**src/rtl/mem_arbiter_if.sv**
```systemverilog
// Bundle of fetch, data and memory-side handshake signals for mem_arbiter.
// The slave modport is the arbiter's view; master is the requesters/memory.
interface mem_arbiter_if #(
   parameter int unsigned WIDTH = 32
);
   logic             if_req;
   logic [WIDTH-1:0] if_addr;
   logic [WIDTH-1:0] if_rdata;
   logic             if_done;
   logic             d_req;
   logic             d_we;
   logic [WIDTH-1:0] d_addr;
   logic [WIDTH-1:0] d_wdata;
   logic [WIDTH-1:0] d_rdata;
   logic             d_done;
   logic             mem_req;
   logic             mem_we;
   logic [WIDTH-1:0] mem_addr;
   logic [WIDTH-1:0] mem_wdata;
   logic [WIDTH-1:0] mem_rdata;
   logic             mem_ready;
   logic             busy;
   logic             err;

   modport slave (
      input  if_req, if_addr, d_req, d_we, d_addr, d_wdata, mem_rdata, mem_ready,
      output if_rdata, if_done, d_rdata, d_done, mem_req, mem_we, mem_addr, mem_wdata,
             busy, err
   );

   modport master (
      output if_req, if_addr, d_req, d_we, d_addr, d_wdata, mem_rdata, mem_ready,
      input  if_rdata, if_done, d_rdata, d_done, mem_req, mem_we, mem_addr, mem_wdata,
             busy, err
   );
endinterface

```
**src/rtl/mem_arbiter.sv**
```systemverilog
// Round-robin arbiter sharing one single-port memory between instruction fetch
// and load/store requesters, with a per-access ready timeout.
module mem_arbiter #(
   parameter int unsigned WIDTH   = 32,
   parameter int unsigned TIMEOUT = 16
) (
   input  logic          clk,
   input  logic          rst,
   mem_arbiter_if.slave  bus
);

   typedef enum logic [1:0] {StIdle, StIfAcc, StDAcc, StResp} state_e;

   localparam int unsigned CntW = $clog2(TIMEOUT + 1);
   localparam logic [CntW-1:0] WaitLast = CntW'(TIMEOUT - 1);

   state_e           state_q;
   logic             last_gnt_q;  // 0 = fetch, 1 = data
   logic [CntW-1:0]  wait_q;
   logic             mem_req_q;
   logic             mem_we_q;
   logic [WIDTH-1:0] mem_addr_q;
   logic [WIDTH-1:0] mem_wdata_q;
   logic [WIDTH-1:0] if_rdata_q;
   logic [WIDTH-1:0] d_rdata_q;
   logic             if_done_q;
   logic             d_done_q;
   logic             err_q;

   logic grant_if;
   logic grant_d;

   // On a tie the requester that did not win last time gets the grant.
   always_comb begin
      grant_if = bus.if_req && (!bus.d_req || last_gnt_q);
      grant_d  = bus.d_req && !grant_if;
   end

   always_ff @(posedge clk or negedge rst) begin
      if (!rst) begin
         state_q     <= StIdle;
         last_gnt_q  <= 1'b0;
         wait_q      <= '0;
         mem_req_q   <= 1'b0;
         mem_we_q    <= 1'b0;
         mem_addr_q  <= '0;
         mem_wdata_q <= '0;
         if_rdata_q  <= '0;
         d_rdata_q   <= '0;
         if_done_q   <= 1'b0;
         d_done_q    <= 1'b0;
         err_q       <= 1'b0;
      end else begin
         if_done_q <= 1'b0;
         d_done_q  <= 1'b0;
         err_q     <= 1'b0;
         case (state_q)
            StIdle: begin
               if (grant_if) begin
                  state_q     <= StIfAcc;
                  last_gnt_q  <= 1'b0;
                  wait_q      <= '0;
                  mem_req_q   <= 1'b1;
                  mem_we_q    <= 1'b0;
                  mem_addr_q  <= bus.if_addr;
                  mem_wdata_q <= '0;
               end else if (grant_d) begin
                  state_q     <= StDAcc;
                  last_gnt_q  <= 1'b1;
                  wait_q      <= '0;
                  mem_req_q   <= 1'b1;
                  mem_we_q    <= bus.d_we;
                  mem_addr_q  <= bus.d_addr;
                  mem_wdata_q <= bus.d_wdata;
               end
            end
            StIfAcc, StDAcc: begin
               if (bus.mem_ready) begin
                  state_q   <= StResp;
                  mem_req_q <= 1'b0;
                  if (state_q == StIfAcc) begin
                     if_rdata_q <= bus.mem_rdata;
                     if_done_q  <= 1'b1;
                  end else begin
                     if (!mem_we_q) d_rdata_q <= bus.mem_rdata;
                     d_done_q <= 1'b1;
                  end
               end else if (wait_q == WaitLast) begin
                  // Timeout clears the serviced result register, stores included.
                  state_q   <= StResp;
                  mem_req_q <= 1'b0;
                  err_q     <= 1'b1;
                  if (state_q == StIfAcc) begin
                     if_rdata_q <= '0;
                     if_done_q  <= 1'b1;
                  end else begin
                     d_rdata_q <= '0;
                     d_done_q  <= 1'b1;
                  end
               end else begin
                  wait_q <= wait_q + CntW'(1);
               end
            end
            StResp: state_q <= StIdle;
            default: state_q <= StIdle;
         endcase
      end
   end

   assign bus.mem_req   = mem_req_q;
   assign bus.mem_we    = mem_we_q;
   assign bus.mem_addr  = mem_addr_q;
   assign bus.mem_wdata = mem_wdata_q;
   assign bus.if_rdata  = if_rdata_q;
   assign bus.d_rdata   = d_rdata_q;
   assign bus.if_done   = if_done_q;
   assign bus.d_done    = d_done_q;
   assign bus.err       = err_q;
   assign bus.busy      = (state_q != StIdle);

endmodule

```
**src/flat_wrapper.sv**
```systemverilog
// flat-port wrapper written by rule: the top's interface ports become plain ports
module mem_arbiter_flat 
#(
   parameter int unsigned WIDTH   = 32,
   parameter int unsigned TIMEOUT = 16
)
  (clk, rst, bus_if_req, bus_if_addr, bus_d_req, bus_d_we, bus_d_addr, bus_d_wdata, bus_mem_rdata, bus_mem_ready, bus_if_rdata, bus_if_done, bus_d_rdata, bus_d_done, bus_mem_req, bus_mem_we, bus_mem_addr, bus_mem_wdata, bus_busy, bus_err);
  mem_arbiter_if #(.WIDTH(WIDTH)) bus_i ();
  input  logic clk;
  input  logic rst;
  input wire logic [$bits(bus_i.if_req)-1:0] bus_if_req;
  input wire logic [$bits(bus_i.if_addr)-1:0] bus_if_addr;
  input wire logic [$bits(bus_i.d_req)-1:0] bus_d_req;
  input wire logic [$bits(bus_i.d_we)-1:0] bus_d_we;
  input wire logic [$bits(bus_i.d_addr)-1:0] bus_d_addr;
  input wire logic [$bits(bus_i.d_wdata)-1:0] bus_d_wdata;
  input wire logic [$bits(bus_i.mem_rdata)-1:0] bus_mem_rdata;
  input wire logic [$bits(bus_i.mem_ready)-1:0] bus_mem_ready;
  output wire logic [$bits(bus_i.if_rdata)-1:0] bus_if_rdata;
  output wire logic [$bits(bus_i.if_done)-1:0] bus_if_done;
  output wire logic [$bits(bus_i.d_rdata)-1:0] bus_d_rdata;
  output wire logic [$bits(bus_i.d_done)-1:0] bus_d_done;
  output wire logic [$bits(bus_i.mem_req)-1:0] bus_mem_req;
  output wire logic [$bits(bus_i.mem_we)-1:0] bus_mem_we;
  output wire logic [$bits(bus_i.mem_addr)-1:0] bus_mem_addr;
  output wire logic [$bits(bus_i.mem_wdata)-1:0] bus_mem_wdata;
  output wire logic [$bits(bus_i.busy)-1:0] bus_busy;
  output wire logic [$bits(bus_i.err)-1:0] bus_err;
  assign bus_i.if_req = bus_if_req;
  assign bus_i.if_addr = bus_if_addr;
  assign bus_i.d_req = bus_d_req;
  assign bus_i.d_we = bus_d_we;
  assign bus_i.d_addr = bus_d_addr;
  assign bus_i.d_wdata = bus_d_wdata;
  assign bus_i.mem_rdata = bus_mem_rdata;
  assign bus_i.mem_ready = bus_mem_ready;
  assign bus_if_rdata = bus_i.if_rdata;
  assign bus_if_done = bus_i.if_done;
  assign bus_d_rdata = bus_i.d_rdata;
  assign bus_d_done = bus_i.d_done;
  assign bus_mem_req = bus_i.mem_req;
  assign bus_mem_we = bus_i.mem_we;
  assign bus_mem_addr = bus_i.mem_addr;
  assign bus_mem_wdata = bus_i.mem_wdata;
  assign bus_busy = bus_i.busy;
  assign bus_err = bus_i.err;
  mem_arbiter #(.WIDTH(WIDTH), .TIMEOUT(TIMEOUT)) u_core (.clk(clk), .rst(rst), .bus(bus_i));
endmodule
```
**config.mk**
```make
export PLATFORM = ihp-sg13g2
export DESIGN_NAME = mem_arbiter_flat
export DESIGN_NICKNAME = d
export VERILOG_FILES = /design/src/rtl/mem_arbiter_if.sv /design/src/rtl/mem_arbiter.sv /design/src/flat_wrapper.sv
export SDC_FILE = /design/constraint.sdc
export NUM_CORES = 1
export LEC_CHECK = 0
export BUFFER_PORTS_ARGS = -buffer_cell sg13g2_buf_2
export CAP_MARGIN = 20
export CORE_MARGIN = 25
export CORE_UTILIZATION = 33
export CTS_CLUSTER_SIZE = 7
export DETAILED_ROUTE_END_ITERATION = 10
export PLACE_DENSITY = 0.6
export RECOVER_POWER = 25
export SLEW_MARGIN = 20
export SYNTH_ARGS = -nofsm -noshare
export SYNTH_HDL_FRONTEND = slang
export SYNTH_SLANG_ARGS = --single-unit
```
**constraint.sdc**
```tcl
create_clock -name clk -period 1.3 [get_ports clk]
set_clock_uncertainty 0.2 [all_clocks]
set_input_delay 0.13 -clock clk [delete_from_list [all_inputs] [get_ports clk]]
set_output_delay 0.13 -clock clk [all_outputs]
set_load 0.02 [all_outputs]
```
==> results.json <==
{
  "status": "finished with violations",
  "violations": "max-fanout violations",
  "place_congestion": 0.575,
  "grt_start_max_net_pins": 17,
  "ant_nets": 0,
  "routed_wirelength_um": 31600,
  "grt_use_total_pct": 7.53,
  "post-place-cells": 837,
  "drc": 0,
  "slew_headroom_pct": 88.7,
  "rows": 48,
  "path_max_fanout": 8,
  "antenna_found_initial": 0,
  "clock_path_buffers": 3,
  "start_kind": "input port",
  "synth.most_common_cell": "dfrbpq_1",
  "crit_arrival_ns": 1.29,
  "die_y_um": 234,
  "final_nets": 1164,
  "r2r_slack_ns": 0.07,
  "drv_slew": 0,
  "rsz0062_at_grt": "yes",
  "syn_inst": 520,
  "htreeDepth": 5,
  "vdd_drop_max_mv": 25.7,
  "drv_fanout": 1,
  "vias": 5457,
  "die_w_um": 234,
  "synth_top_area_share_pct": 61.9,
  "tns_ns": 0,
  "clkSlewWorstSetupHoldPaths_ns": 0.02,
  "synth_top_area_cell": "dfrbpq_1",
  "synthToLayoutAreaGrowth_pct": 60.9,
  "clock_sinks": 141,
  "finalNonFillerCells": 1041,
  "synth_nets": 654,
  "netlist_area_um2": 11200,
  "max_cap_violations": 0,
  "coreArea_um2": 33300,
  "grt_pass1_vias": 5895,
  "antennaDiodeCount": 0,
  "grt_pass1_wl_um": 45500,
  "post-route-period-util_pct": 96.8,
  "hold_viol_final": 0,
  "viasPerCell": 5.24,
  "power_leakage_nw": 1140,
  "grt_overflow": 0,
  "setup_viol": 0,
  "nFillCells": 1711,
  "ys_types": 25,
  "drive_gt1_share_pct": 34.0,
  "nWellTaps": 0,
  "synthTopCellsByCount": "dfrbpq_1 (141), mux2_1 (96), and2_1 (67)",
  "clkLatencyLatePin_ns": 0.37,
  "cts_tree": "done",
  "die-area_um2": 54700,
  "min_path_type": "flip-flop to flip-flop",
  "drtIter0Drc": 294,
  "numCtsBuffers": 49,
  "start_util_pct": 33.5,
  "required_ns": 1.33,
  "critical_path_class": "input port to async pin",
  "synth_seq_cells": 141,
  "tightest_slew_ns": 0.284,
  "max_freq_ghz": 0.794,
  "worstSetupEndpointType": "async pin",
  "period_needed_ns": 1.26,
  "root_buffer": "buf_8",
  "detailed_place_hpwl_um": 23400,
  "ios": 268,
  "power_density_nw_per_um2": 1120,
  "io_buffers": 267,
  "wl_per_cell_um": 30.4,
  "ys.flop_type": "dfrbpq_1",
  "first_pass_iters": 4,
  "ys_seq_area_share_pct": 61.9,
  "syn-mean-instance-area_um2": 21.5,
  "synth_area_leaders": "dfrbpq_1 (62%), mux2_1 (16%), and2_1 (5.4%)",
  "ys_warn_count": 1
}
## sequential cells by signal, summed over array words and instances (netlist names)
name                  count
u_core.bus.d_rdata       32
u_core.bus.if_rdata      32
u_core.bus.mem_addr      32
u_core.bus.mem_wdata     32
u_core.wait_q             5
u_core.state_q            2
u_core.bus.d_done         1
u_core.bus.err            1
u_core.bus.if_done        1
u_core.bus.mem_req        1
u_core.bus.mem_we         1
u_core.last_gnt_q         1
## placed cells by master, fill, tap and decap left out, types with 3 or more instances in the layout
master	n
buf_4	13
buf_8	41
buf_16	16
mux2_1	96
nor3_1	3
nand2_1	40
and3_1	4
buf_2	277
o21ai_1	43
and2_1	67
buf_1	61
nand2b_1	5
inv_1	52
a21o_1	33
dlygate4sd3_1	133
dfrbpq_1	139
## per-stage QoR
stage	hold WS, ns	instance area, um2	utilization [%]	power [W]	setup slack [ns]
after global routing	0.0719	18000	54.0	0.0211	-0.00945
after global placement	0.0718	14100	42.4	0.0147	-0.00221
after detailed placement	0.0749	14100	42.4	0.0148	-0.0301
after CTS	0.0727	17900	53.8	0.0203	0.000148
after floorplan	0.0270	11200	-	0.0122	0.0612
final	0.0801	18000	54.0	0.0202	0.0412
## cell families (layout without fill, tap and decap cells)
| logic type | Yosys count | count (layout) | synth area share (%) |
|---|---|---|---|
| AND/OR/NAND/NOR | 130 | 130 | 10.1 |
| flip-flops | 141 | 141 | 61.9 |
| multiplexers | 96 | 96 | 15.6 |
| XOR/XNOR | 1 | 1 | 0.130 |
| AO/OA/AOI/OAI | 80 | 80 | 7.64 |
| buffers and inverters | 72 | 593 | 4.67 |
## final cells by class
type | count | area (um2) | share of cell area, %
Timing Repair Buffer | 492 | 5500 | 30.7
Clock inverter | 13 | 70.8 | 0.394
Sequential cell | 141 | 6910 | 38.5
Clock buffer | 49 | 1500 | 8.38
Inverter | 39 | 212 | 1.18
Multi-Input combinational cell | 307 | 3750 | 20.9
## worst max-delay path, stage by stage
cell and delay [ns]:
dlygate4sd3_1 0.35, buf_1 0.22, buf_1 0.31, buf_8 0.16
buf_4 0.12
## final timing paths
path	startpoint	to	cells past startpoint
setup / recovery	rst	u_core.bus.if_rdata[10]	5
hold / removal	u_core.bus.mem_wdata[23]	u_core.bus.mem_wdata[23]	2
setup reg to reg	u_core.wait_q[1]	u_core.bus.d_rdata[6]	7
hold reg to reg	u_core.bus.mem_wdata[23]	u_core.bus.mem_wdata[23]	2
max in group clk	bus_d_req	u_core.bus.mem_addr[17]	8
min in group asynchronous	rst	u_core.bus.mem_wdata[28]	2
## timing repair
action,CTS,global route
pin swaps,1,4
resized for setup,0,13
endpoints found under the hold margin,151,0
hold buffers,133,0
setup buffers,4,5
setup endpoints to repair,5,63
## power breakdown
group,internal [W],total [W],switching [W]
Sequential,0.00854,0.00917,0.000621
Clock,0.00367,0.00521,0.00154
Combinational,0.00285,0.00580,0.00296
## per-layer routing
metal	GRT usage, %	routed length, um	up-vias	share of wire, %
Metal1	-	-	2876	-
Metal2	20.1	18100	2515	57
Metal3	11.0	12900	66	41
Metal4	0.0717	545	0	1.7
Metal5	0	0	-	0
Power figures use the tool's default switching activity.
